**config.mk**
```make
export PLATFORM = ihp-sg13g2
export DESIGN_NAME = neuron_mac
export DESIGN_NICKNAME = d
export VERILOG_FILES = /design/src/rtl/neuron_mac.sv
export SDC_FILE = /design/constraint.sdc
export NUM_CORES = 1
export LEC_CHECK = 0
export BUFFER_PORTS_ARGS = -buffer_cell sg13g2_buf_2
export CAP_MARGIN = 20
export CORE_MARGIN = 20
export CORE_UTILIZATION = 67
export CTS_BUF_LIST = sg13g2_buf_4
export DETAILED_ROUTE_END_ITERATION = 8
export PLACE_DENSITY = 0.86
export SYNTH_ARGS = -nofsm -noshare
export SYNTH_HDL_FRONTEND = slang
export SYNTH_SLANG_ARGS = --single-unit
```
**constraint.sdc**
```tcl
create_clock -name clk -period 6.3 [get_ports clk]
set_input_delay 0.945 -clock clk [delete_from_list [all_inputs] [get_ports clk]]
set_output_delay 0.945 -clock clk [all_outputs]
set_load 0.005 [all_outputs]
```
**src/rtl/neuron_mac.sv**
```systemverilog
// ============================================================================
// Module   : neuron_mac
// Purpose  : Sequential Q8.8 multiply-accumulate neuron with bias, saturation
//            and optional ReLU (enable with `define NEURON_RELU_EN).
// Revision : 1.0 - initial release
// ============================================================================
`default_nettype none

module neuron_mac #(
    parameter int N_IN   = 3,
    parameter int DATA_W = 16,
    parameter int FRAC   = 8
) (
    input  logic                     clk,
    input  logic                     reset,
    input  logic                     ready,
    input  logic signed [DATA_W-1:0] x,
    input  logic signed [DATA_W-1:0] w,
    input  logic signed [DATA_W-1:0] bias,
    output logic        [1:0]        sel,
    output logic        [DATA_W-1:0] y,
    output logic                     done,
    output logic                     busy,
    output logic                     overrun
);

    localparam int AW = 2*DATA_W + 2;
    localparam logic [1:0] c_N_IN = 2'(N_IN);
    localparam logic signed [AW-1:0] c_MAX = {{(AW-DATA_W+1){1'b0}}, {(DATA_W-1){1'b1}}};
    localparam logic signed [AW-1:0] c_MIN = {{(AW-DATA_W+1){1'b1}}, {(DATA_W-1){1'b0}}};

    typedef enum logic [1:0] {
        S_IDLE = 2'd0,
        S_MAC  = 2'd1,
        S_ACT  = 2'd2,
        S_OUT  = 2'd3
    } state_t;

    state_t                     r_state;
    logic        [1:0]          r_cnt;
    logic signed [AW-1:0]       r_acc;
    logic signed [DATA_W-1:0]   r_bias;
    logic        [DATA_W-1:0]   r_y;
    logic                       r_overrun;

    logic signed [2*DATA_W-1:0] w_prod;
    logic signed [AW-1:0]       w_prod_ext;
    logic signed [AW-1:0]       w_bias_ext;
    logic signed [AW-1:0]       w_sum_full;
    logic signed [AW-1:0]       w_sum;
    logic signed [DATA_W-1:0]   w_sat;
    logic        [DATA_W-1:0]   w_act;

    assign w_prod     = x * w;
    assign w_prod_ext = {{2{w_prod[2*DATA_W-1]}}, w_prod};
    // Bias is aligned to the Q16.16 product scale before the common shift.
    assign w_bias_ext = {{(AW-DATA_W-FRAC){r_bias[DATA_W-1]}}, r_bias, {FRAC{1'b0}}};
    assign w_sum_full = r_acc + w_bias_ext;
    assign w_sum      = w_sum_full >>> FRAC;

    always_comb begin
        w_sat = w_sum[DATA_W-1:0];
        if (w_sum > c_MAX) begin
            w_sat = c_MAX[DATA_W-1:0];
        end else if (w_sum < c_MIN) begin
            w_sat = c_MIN[DATA_W-1:0];
        end
    end

`ifdef NEURON_RELU_EN
    assign w_act = w_sat[DATA_W-1] ? '0 : w_sat;
`else
    assign w_act = w_sat;
`endif

    assign sel     = (r_state == S_MAC) ? r_cnt : 2'd0;
    assign busy    = (r_state != S_IDLE);
    assign done    = (r_state == S_OUT);
    assign y       = r_y;
    assign overrun = r_overrun;

    always_ff @(posedge clk) begin
        if (!reset) begin
            r_state   <= S_IDLE;
            r_cnt     <= 2'd0;
            r_acc     <= '0;
            r_bias    <= '0;
            r_y       <= '0;
            r_overrun <= 1'b0;
        end else begin
            if (ready && (r_state != S_IDLE)) begin
                r_overrun <= 1'b1;
            end
            case (r_state)
                S_IDLE: begin
                    r_acc <= '0;
                    if (ready) begin
                        r_bias  <= bias;
                        r_cnt   <= 2'd1;
                        r_state <= S_MAC;
                    end
                end
                S_MAC: begin
                    r_acc <= r_acc + w_prod_ext;
                    if (r_cnt == c_N_IN) begin
                        r_state <= S_ACT;
                    end else begin
                        r_cnt <= r_cnt + 2'd1;
                    end
                end
                S_ACT: begin
                    r_y     <= w_act;
                    r_state <= S_OUT;
                end
                S_OUT: begin
                    r_acc   <= '0;
                    r_cnt   <= 2'd0;
                    r_state <= S_IDLE;
                end
                default: r_state <= S_IDLE;
            endcase
        end
    end

endmodule

`default_nettype wire

```
==> Word level (Yosys, flattened, before mapping) <==
Cells that the tools add are included.
{ "totals": {"word_cells": 37, "regBits": 71, "in_bits": 51, "output_inout_bits": 21} }
{ "classes": {"n_reduce_logical": 9, "eq_ne": 7, "order_cmp": 2, "n_mul": 1, "n_addsub": 3, "muxes": 9} }
{ "op_table": {"columns": ["cell", "count"], "rows": [
  ["$pmux 34 s2", 1],
  ["$add 34x24->34", 1],
  ["$add 34x32->34", 1],
  ["$mul 16x16->32", 1],
  ["$mux 16", 2],
  ["$gt 26x16->1 const B", 1],
  ["$lt 26x16->1 const B", 1],
  ["$mux 2", 4],
  ["$pmux 2 s4", 1],
  ["$eq 2x2->1 const B", 3],
  ["$pmux 2 s3", 1],
  ["$ne 2x2->1 const B", 2],
  ["$reduce_and 2->1", 2],
  ["$reduce_bool 2->1", 2],
  ["$reduce_and 3->1", 1],
  ["$reduce_bool 3->1", 1],
  ["$add 2x1->2 const B", 1],
  ["$eq 2x1->1 const B", 1],
  ["$logic_not 2->1", 1],
  ["$ne 2x1->1 const B", 1],
  ["$reduce_or 2->1", 1],
  ["$logic_and 1x1->1", 1]
]} }

==> Logic depth before layout (Yosys ltp) <==
Gate-level depths: netlist of run 1.
{ "depth": {"depth_word": 4, "ltp_mapped": 37, "ltp_nobuf": 29} }

==> Least setup slack after synthesis of run 1 <==
OpenSTA, ideal clock, no wires.
{ "synth_timing": {"path_type": "input port to flip-flop", "from": "input port x[3]", "to": "register r_acc[33]", "slack_ps": 1434, "arrival_ps": 4743, "path_buffers": 5, "t_required_ps": 6177, "cell_stages": 34, "path_cell_list": "buf_8 > nand2_2 > xnor2_1 > xnor2_1 > xor2_1 > buf_4 > xnor2_1 > a21o_1 > buf_1 > and2_1 > buf_4 > and2_1 > or4_1 > a221oi_1 > nor4_2 > or3_1 > buf_4 > a21oi_2 > a221oi_1 > o21ai_1 > a21oi_2 > o21ai_1 > a21oi_2 > o21ai_1 > a22oi_1 > o21ai_1 > a21oi_2 > o21ai_1 > a21oi_2 > o21ai_1 > a21oi_1 > o21ai_1 > xnor2_1 > o21ai_1"} }
{ "synth_via": {"elab_chain_len": 3} }
{ "synth_rtl": {"columns": ["element", "line_no", "rtl"], "rows": [
  ["start, declared", "17", "input logic signed [DATA_W-1:0] x,"],
  ["$mul 16x16->32", "54", "assign w_prod = x * w;"],
  ["$add 34x32->34", "104", "r_acc <= r_acc + w_prod_ext;"],
  ["$pmux 34 s2", "94", "case (r_state)"],
  ["end signal, assigned", "104", null],
  ["end, declared", "41", "logic signed [AW-1:0] r_acc;"]
]} }
No other way between the ends.
A chain may end at the register's enable or synchronous reset.

==> Final worst setup path of run 1 <==
{ "layout_timing": {"from": "input port x[3]", "to": "register r_acc[32]"} }
Same word-level chain as after synthesis.

==> flow_summary.ini, run 1 <==
[worst_setup_path]
arrival_ns = 5.75
crit_path_start_kind = input pin
path_delay_family = compound AO/OA/AOI/OAI gates
cp_common_cell = o21ai_1
max_stage_delay_ns = 0.26
worstPathMaxFanout = 8
cp_slowest_cell = xnor2_1
reg2regPathDepth = 29
end_kind = register
cp.depth = 33
crit_required_ns = 6.46
crit_buf_inv = 4
path_class = in -> reg

[final_layout]
fin_area_sq_um = 35690
drive_above_1_share = 0.03486
layout.nets = 3372
area_delta_synth_final_pct = -0.8020
n_antenna_cell = 0

[global_route]
grt_remaining_overflow = 0
antenna_found_initial = 0
grt_start_max_net_pins = 17
grtUsageTotal = 0.1290
grt_pass1_wl_microns = 119500
grt_pass1_vias = 19610

[placement]
dpl_cell_area_sq_um = 35390
gp_congestion = 0.4956
dp_hpwl_microns = 64110
portBuffers = 71
dpl_worst_slack_ns = 0.4204

[synthesis]
netlist_area_sq_um = 35970
syn_inst = 3269
synth.ff_latch_count = 71
synth.distinct_cells = 38
yosys-top-cells-area = xnor2_1, dfrbpq_1, nand2_1, o21ai_1, xor2_1
yosys_warnings = 1
synth_flop_cell = dfrbpq_1
avgSynthCellArea_sq_um = 11.00
netlist.area_leader.share = 0.1889
ys_seq_area_frac = 0.09670
yosys.area.top_type = xnor2_1

[sta]
slew_violations = 0
finalHoldViolations = 0
worst_slack_ns = 0.7189
fin_crit_ns = 5.581
slew_headroom = 0.8141
hold-worst-slack_ns = 0.2862
finalCritPeriodShare = 0.8859
drv_fanout = 1
fin_skew_ns = 0.01171
rsz0062_at_grt = false
max_freq_mhz = 179.2
worst_pin_slew_ns = 0.4662
finalSetupTns_ns = 0
setup_viol = 0

[die]
coreArea_sq_um = 52470
rows = 60
die_w_microns = 271.7
nWellTaps = 0
io_pins = 72
die_area_sq_um = 73830
start_util = 0.6856
dieHeight_microns = 271.7

[cts]
worstSkewPairLatency_ns = 0.29
cts_sinks = 71
root_buffer = buf_4
clkTransAtPathRegs_ns = 0.05
post-cts-setup-buffers = 0
cts_resized = 0
cts_buffer_depth = 2
cts_buffers = 17
cts_hold_buf = 0
ctsHtreeMaxLevel = 4
tritoncts = built

[hold_path]
min_path_cells = 2
hold_path.class = reg -> reg

[outcome]
violations = max-fanout violations
outcome = finished with violations

[routing]
wl_per_cell_microns = 22.66
drt_iter0_markers = 1592
routed_wl_microns = 75420
drc_errors = 0
first_pass_iters = 7
viasPerCell = 6.550
dr_total_vias = 21800
drtAntennaViolNets = 0

[power_and_ir_drop]
switching_share = 0.5279
clockPowerShare = 0.032
seqPwrFrac = 0.110
p_per_area_nw_per_um2 = 185.7
switchingPower_mw = 3.499
vdd.ir_drop.worst_uv = 17990
p_leak_nw = 1198
intPower_mw = 3.128
pwr-share-comb = 0.858

[job]
maxCapViolCount = 0
-- per-stage QoR --
step | util | total power, mW | std cells
after floorplan | - | 5.430 | 3339
after global placement | 0.6744 | 6.113 | 3302
after detailed placement | 0.6744 | 6.329 | 3302
after CTS | 0.6801 | 6.568 | 3328
after global routing | 0.6801 | 7.210 | 3328
final | 0.6801 | 6.628 | 3328
-- power groups by stage --
stage	combinational, mW	sequential [mW]	clock [mW]
floorplan	4.72	0.706	0
global placement	5.38	0.736	0
detailed placement	5.59	0.738	0
CTS	5.62	0.731	0.215
global route	6.24	0.735	0.231
finish	5.69	0.731	0.212
-- layout make-up --
cell class	count	area (sq um)
clock buffers	17	246.8
clock inverters	9	48.99
fillers	2857	16790
inverters	79	431.8
multi-input cells	2791	28730
flip-flops and latches	71	3478
tie cells	71	515.3
repair buffers	290	2239
-- per-layer routing --
metal | track usage | vias to the layer above | wire, microns
Metal3 | 0.1724 | 1210 | 28390
Metal4 | 0.01490 | 12 | 7652
Metal2 | 0.3493 | 9707 | 39330
Metal1 | - | 10870 | -
Metal5 | 0 | - | 43
-- cells in the mapped netlist, types with 11 or more instances --
master / n
nand2_1: 476
xnor2_1: 468
o21ai_1: 355
nor2_1: 288
a21oi_1: 219
buf_1: 204
xor2_1: 155
and2_1: 118
a22oi_1: 102
nand2b_1: 83
a21o_1: 82
inv_1: 78
nand3_1: 77
dfrbpq_1: 71
or2_1: 70
nor2b_1: 65
buf_2: 59
nand4_1: 40
a221oi_1: 38
nor3_1: 36
mux2_1: 35
buf_4: 31
buf_8: 29
or3_1: 16
nand2_2: 13
and3_1: 12
and4_1: 11
-- logic make-up after synthesis --
kind of cell,share of synthesized area
AO/OA/AOI/OAI,0.2222
XOR/XNOR,0.2514
buffers and inverters,0.1046
flip-flops,0.09670
multiplexers,0.01765
other,0.0002018
AND/OR/NAND/NOR,0.3072
-- worst reg2reg max path, delay by kind of cell, from the launching register on --
kind	cells	stage delay, ns
flip-flops	1	0.28
AO/OA/AOI/OAI	16	2.37
XOR/XNOR	4	0.69
multiplexers	1	0.19
AND/OR/NAND/NOR	8	1.17
-- registers in the layout, summed over array words and instances, names as in the netlist --
register,flops
r_acc,34
r_state,2
r_bias,16
r_cnt,2
y,16
overrun,1
-- placed cells by master, fill, tap and decap left out, types with 13 or more instances in the layout --
cell	count
nand2_1	476
xnor2_1	468
o21ai_1	355
nor2_1	288
a21oi_1	219
buf_1	216
xor2_1	155
and2_1	118
a22oi_1	102
inv_1	87
nand2b_1	83
a21o_1	82
nand3_1	77
buf_2	74
dfrbpq_1	71
tiehi	71
or2_1	70
nor2b_1	65
nand4_1	40
a221oi_1	38
nor3_1	36
mux2_1	35
buf_4	17
or3_1	16
nand2_2	13
-- worst paths after layout --
kind	start	end	slack (ns)
hold reg to reg	overrun$_SDFFE_PN0P_	overrun$_SDFFE_PN0P_	0.29
hold / removal	overrun$_SDFFE_PN0P_	overrun$_SDFFE_PN0P_	0.29
setup / recovery	x[3]	r_acc[32]$_SDFFE_PN0P_	0.72
setup reg to reg	r_acc[5]$_SDFFE_PN0P_	r_acc[32]$_SDFFE_PN0P_	1.49
(Power assumes the default switching activity.)
==> inputs of run 2 (changes only) <==
==> config.mk (replaced) <==
export PLATFORM = ihp-sg13g2
export DESIGN_NAME = neuron_mac
export DESIGN_NICKNAME = d
export VERILOG_FILES = /design/src/rtl/neuron_mac.sv
export SDC_FILE = /design/constraint.sdc
export NUM_CORES = 1
export LEC_CHECK = 0
export CAP_MARGIN = 20
export CORE_MARGIN = 20
export CORE_UTILIZATION = 69
export CTS_BUF_LIST = sg13g2_buf_4
export DETAILED_ROUTE_END_ITERATION = 8
export DONT_BUFFER_PORTS = 1
export PLACE_DENSITY = 0.87
export SYNTH_ARGS = -nofsm -noshare
export SYNTH_HDL_FRONTEND = slang
export SYNTH_SLANG_ARGS = --single-unit
==> run 2 against run 1 <==
  * The flow still finishes with violations (max-fanout violations)
  * Register-to-register slack improved by 0.06 ns
  * Flip-flop and latch count unchanged
  * Critical path type unchanged
  * Non-clock buffer count shrank 204
  * Via count fell by 2.9%
==> flow_summary.ini, run 2 (same netlist as run 1, synthesis figures left out) <==
[routing]
first_pass_iters = 5
dr_total_vias = 21160
metal4_length_microns = 7555
wl_per_cell_microns = 24.11
drt_iter0_markers = 1564
drtAntennaViolNets = 0
drc_errors = 0
wl_metal2_microns = 38310
routed_wl_microns = 75310
dr_wl_metal3_microns = 29360
viasPerCell = 6.773

[final_layout]
area_delta_synth_final_pct = -5.291
n_antenna_cell = 0
final-seq-area_sq_um = 3478
multiInputGateArea_sq_um = 28730
regMostFlops = r_acc
layout.nets = 3168
final_common_cell = nand2_1
largest_reg_flops = 34
fill_cells = 2781
drive_above_1_share = 0.01344
final_cell_mix = nand2_1, xnor2_1, o21ai_1
layoutNonFillerInstCount = 3124

[die]
die_w_microns = 268.3
nWellTaps = 0
start_util = 0.7075
coreArea_sq_um = 50850
rows = 59
dieHeight_microns = 268.3
io_pins = 72
die_area_sq_um = 72000

[cts]
worstSkewPairLatency_ns = 0.29
cts_buffers = 17
cts_resized = 0
cts_buffer_depth = 2
tritoncts = built
ctsHtreeMaxLevel = 4
cts_sinks = 71
root_buffer = buf_4
post-cts-setup-buffers = 0
clkTransAtPathRegs_ns = 0.05
cts_hold_buf = 0

[placement]
portBuffers = 0
gp_congestion = 0.5111
dpl_worst_slack_ns = 0.8721
dp_hpwl_microns = 60840
dp_cells = 3098

[outcome]
violations = max-fanout violations
outcome = finished with violations

[job]
maxCapViolCount = 0

[worst_setup_path]
cp_slowest_cell = a221oi_1
cp_common_cell = o21ai_1
path_class = in -> reg
arrival_ns = 5.32
worstPathMaxFanout = 44
crit_path_start_kind = input pin
crit_required_ns = 6.47
end_kind = register
max_stage_delay_ns = 0.33

[global_route]
grt_pass1_wl_microns = 119600
grtUsageTotal = 0.1326
grt_start_max_net_pins = 46
grt_pass1_vias = 19070
grt_remaining_overflow = 0
antenna_found_initial = 0

[sta]
setup_viol = 0
finalCritPeriodShare = 0.8179
worst_pin_slew_ns = 0.5380
fin_skew_ns = 0.01470
finalSetupTns_ns = 0
fin_crit_ns = 5.153
slew_headroom = 0.7854
drv_fanout = 1
max_freq_mhz = 194.1
finalHoldViolations = 0
slew_violations = 0
rsz0062_at_grt = false
worst_slack_ns = 1.147

[hold_path]
hold_path.class = reg -> reg

[power_and_ir_drop]
p_leak_nw = 1183
vdd.ir_drop.worst_uv = 12070
p_per_area_nw_per_um2 = 194.7
-- run 2: cell types whose count changed in the layout (fill, tap and decap cells not counted) --
cell	delta
buf_2	-74
buf_1	-130
-- run 2: power breakdown --
group,switching [mW],total [mW],internal [mW]
sequential,0.0368,0.729,0.692
clock,0.116,0.219,0.103
combinational,3.37,5.69,2.31
total,3.52,6.63,3.11
-- run 2: layout make-up --
type	instances	share of cell area
inverter	79	0.01267
clock buffer	17	0.007243
sequential	71	0.1021
multi-input combinational	2791	0.8431
tie	71	0.01512
timing repair buffer	86	0.01832
clock inverter	9	0.001438
-- run 2: path summary, 6_finish.rpt --
check / from / to / slack [ns] / cells after the start
worst max-delay path: x[2] / r_acc[33]$_SDFFE_PN0P_ / 1.15 / 29
worst min-delay path: overrun$_SDFFE_PN0P_ / overrun$_SDFFE_PN0P_ / 0.31 / 2
worst max register to register: r_acc[5]$_SDFFE_PN0P_ / r_acc[33]$_SDFFE_PN0P_ / 1.55 / 29
worst min register to register: overrun$_SDFFE_PN0P_ / overrun$_SDFFE_PN0P_ / 0.31 / 2
-- run 2: critical path: cells and delay by family --
family | cells | cell delay, ns
AO/OA/AOI/OAI | 18 | 2.61
XOR/XNOR | 5 | 0.93
AND/OR/NAND/NOR | 6 | 0.84
-- run 2: metal layers --
metal | vias to the layer above | part of all wire | global-route usage
Metal4 | 10 | 0.10 | 0.01240
Metal2 | 9462 | 0.51 | 0.3544
Metal5 | - | 0.00096 | 0
Metal1 | 10460 | - | -
Metal3 | 1230 | 0.39 | 0.1837
-- run 2: through the flow --
step                instance area, sq um  total power, mW  utilization  hold WS (ns)
finish                             34070            6.634       0.6700        0.3083
global route                       34070            7.231       0.6700        0.3367
CTS                                34070            6.550       0.6700        0.3186
detailed placement                 33780            6.313       0.6642        0.3054
global placement                   33780            6.071       0.6642        0.3044
floorplan                          36480            5.430            -        0.2693
==> inputs of run 3 (changes only) <==
--- a/config.mk
+++ b/config.mk
@@ -5,13 +5,14 @@
 export SDC_FILE = /design/constraint.sdc
 export NUM_CORES = 1
 export LEC_CHECK = 0
+export ABC_AREA = 1
 export CAP_MARGIN = 20
 export CORE_MARGIN = 20
-export CORE_UTILIZATION = 69
+export CORE_UTILIZATION = 62
 export CTS_BUF_LIST = sg13g2_buf_4
 export DETAILED_ROUTE_END_ITERATION = 8
 export DONT_BUFFER_PORTS = 1
-export PLACE_DENSITY = 0.87
+export PLACE_DENSITY = 0.83
 export SYNTH_ARGS = -nofsm -noshare
 export SYNTH_HDL_FRONTEND = slang
 export SYNTH_SLANG_ARGS = --single-unit
==> constraint.sdc (replaced) <==
create_clock -name clk -period 4.34 [get_ports clk]
set_input_delay 0.651 -clock clk [delete_from_list [all_inputs] [get_ports clk]]
set_output_delay 0.651 -clock clk [all_outputs]
set_load 0.005 [all_outputs]
==> run 3 against run 2 <==
  * The run still ends with max-fanout violations unresolved
  * Synthesized cell count is 12% lower
  * Die area is 2.6% lower
  * Critical path type unchanged
  * Utilization is 5.4 points lower
  * Worst setup slack worse by 0.73 ns
  * Critical path depth is 3 higher
  * Routed wire length is 25% lower
  * Highest routed layer unchanged
  * Final area is 11% lower
  * Sequential share of layout area is 1.3 points higher
==> flow_summary.ini, run 3 <==
[synthesis]
netlist.area_leader.share = 0.1773
yosysMostFrequentCell = nand2_1
yosys-top-cells-area = xnor2_1, nand2_1, xor2_1, dfrbpq_1, a21oi_1
synth.distinct_cells = 35
synth_commonest_cells = nand2_1, xnor2_1, inv_1, nor2_1, xor2_1
yosys.area.top_type = xnor2_1
syn_inst = 2875
synth.ff_latch_count = 71
ys_seq_area_frac = 0.1109
yosys_warnings = 1
avgSynthCellArea_sq_um = 10.91
synth_flop_cell = dfrbpq_1
netlist_area_sq_um = 31350

[final_layout]
multiInputGateArea_sq_um = 24010
largest_reg_flops = 34
layoutNonFillerInstCount = 2874
fill_cells = 2808
n_antenna_cell = 0
layout.nets = 2918
drive_above_1_share = 0.04662
area_delta_synth_final_pct = -3.246
regMostFlops = r_acc
final_cell_mix = nand2_1, xnor2_1, inv_1
final-seq-area_sq_um = 3480
final_common_cell = nand2_1

[cts]
cts_buffers = 17
root_buffer = buf_4
cts_sinks = 71
cts_hold_buf = 0
clkTransAtPathRegs_ns = 0.04
worstSkewPairLatency_ns = 0.29
ctsHtreeMaxLevel = 4
tritoncts = built
cts_buffer_depth = 2

[routing]
routed_wl_microns = 56360
dr_total_vias = 16410
wl_per_cell_microns = 19.61
first_pass_iters = 5
drt_iter0_markers = 846
drtAntennaViolNets = 0
viasPerCell = 5.709
dr_wl_metal3_microns = 26400
wl_metal2_microns = 27870
metal4_length_microns = 2076
drc_errors = 0

[sta]
slew_headroom = 0.8193
fin_crit_ns = 3.920
drv_fanout = 1
finalHoldViolations = 0
setup_viol = 0
rsz0062_at_grt = false
finalSetupTns_ns = 0
fin_skew_ns = 0.007639
finalCritPeriodShare = 0.9032
worst_pin_slew_ns = 0.4531
slew_violations = 0
hold-worst-slack_ns = 0.3035
max_freq_mhz = 255.1

[die]
dieHeight_microns = 264.9
start_util = 0.6366
rows = 58
nWellTaps = 0
die_w_microns = 264.9
io_pins = 72
die_area_sq_um = 70160
coreArea_sq_um = 49250

[global_route]
grtUsageTotal = 0.1061
grt_start_max_net_pins = 34
grt_pass1_wl_microns = 92920
grt_remaining_overflow = 0
grt_pass1_vias = 16010
antenna_found_initial = 0

[hold_path]
hold_path.class = reg -> reg

[placement]
gp_congestion = 0.5088
dp_cells = 2847
dp_hpwl_microns = 48260
portBuffers = 0

[worst_setup_path]
crit_required_ns = 4.50
end_kind = register
cp_slowest_cell = xor2_1
arrival_ns = 4.08
worstPathMaxFanout = 17
cp_common_cell = nand2_2
crit_path_start_kind = input pin
path_class = in -> reg
max_stage_delay_ns = 0.37

[outcome]
violations = max-fanout violations
outcome = finished with violations

[job]
maxCapViolCount = 0
[run 3: changes by cell type in the layout (fill, tap and decap cells not counted), sizes merged, moves of 35 or more]
cell	before	now
inv	88	314
o21ai	355	131
and2	119	67
nand2	489	585
nor2b	65	115
nor2	289	253
xnor2	468	383
a22oi	102	16
nand3	77	118
mux2	35	0
buf	103	63
or2	70	5
xor2	155	243
nand4	40	1
[run 3: timing repair]
item,4_1_cts,5_1_grt
endpoints found under the setup margin,0,8
setup buffers,0,1
gates resized for setup,0,4
[run 3: per-layer routing]
layer,GRT usage,vias up,share of wire
Metal1,-,8880,-
Metal2,0.2499,7096,0.49
Metal3,0.1809,429,0.47
Metal4,0.0002476,2,0.037
Metal5,0,-,0.000053
[run 3: final timing paths]
check	from	endpoint	slack [ns]	depth (start not counted)
min reg2reg	overrun$_SDFFE_PN0P_	overrun$_SDFFE_PN0P_	0.30	2
max reg2reg	r_acc[9]$_SDFFE_PN0P_	y[0]$_SDFFE_PN0P_	0.48	34
max	w[5]	r_acc[33]$_SDFFE_PN0P_	0.42	32
min	overrun$_SDFFE_PN0P_	overrun$_SDFFE_PN0P_	0.30	2
[run 3: cells by family (layout without fill, tap and decap cells)]
logic type | count (synthesis) | in the layout | synth area share
XOR/XNOR | 626 | 626 | 0.2898
flip-flops | 71 | 71 | 0.1109
AND/OR/NAND/NOR | 1269 | 1269 | 0.3317
AO/OA/AOI/OAI | 460 | 460 | 0.1440
other | 1 | 71 | 0.0002315
buffers and inverters | 448 | 377 | 0.1233
[run 3: through the flow]
step | worst slack [ns] | instance area, sq um | util
after floorplan | 0.5785 | 31860 | -
after global placement | 0.3232 | 30020 | 0.6096
after detailed placement | 0.1639 | 30020 | 0.6096
after CTS | 0.2919 | 30320 | 0.6156
after global routing | 0.02617 | 30340 | 0.6159
final | 0.4201 | 30340 | 0.6159
[run 3: area by class of cell]
class	instances	share of cell area
clock buffers	17	0.008134
clock inverters	9	0.001615
inverters	305	0.05557
multi-input cells	2355	0.7914
flip-flops and latches	71	0.1147
tie cells	71	0.01699
repair buffers	46	0.01160
[run 3: critical path, delay by kind of cell]
family / cells / cell delay [ns]
AND/OR/NAND/NOR: 16 / 1.05
XOR/XNOR: 8 / 1.62
AO/OA/AOI/OAI: 4 / 0.55
buffers and inverters: 4 / 0.18
Power of run 3 is not shown: default switching activity piles up to over one toggle a cycle in this logic, so the estimate is an artifact.
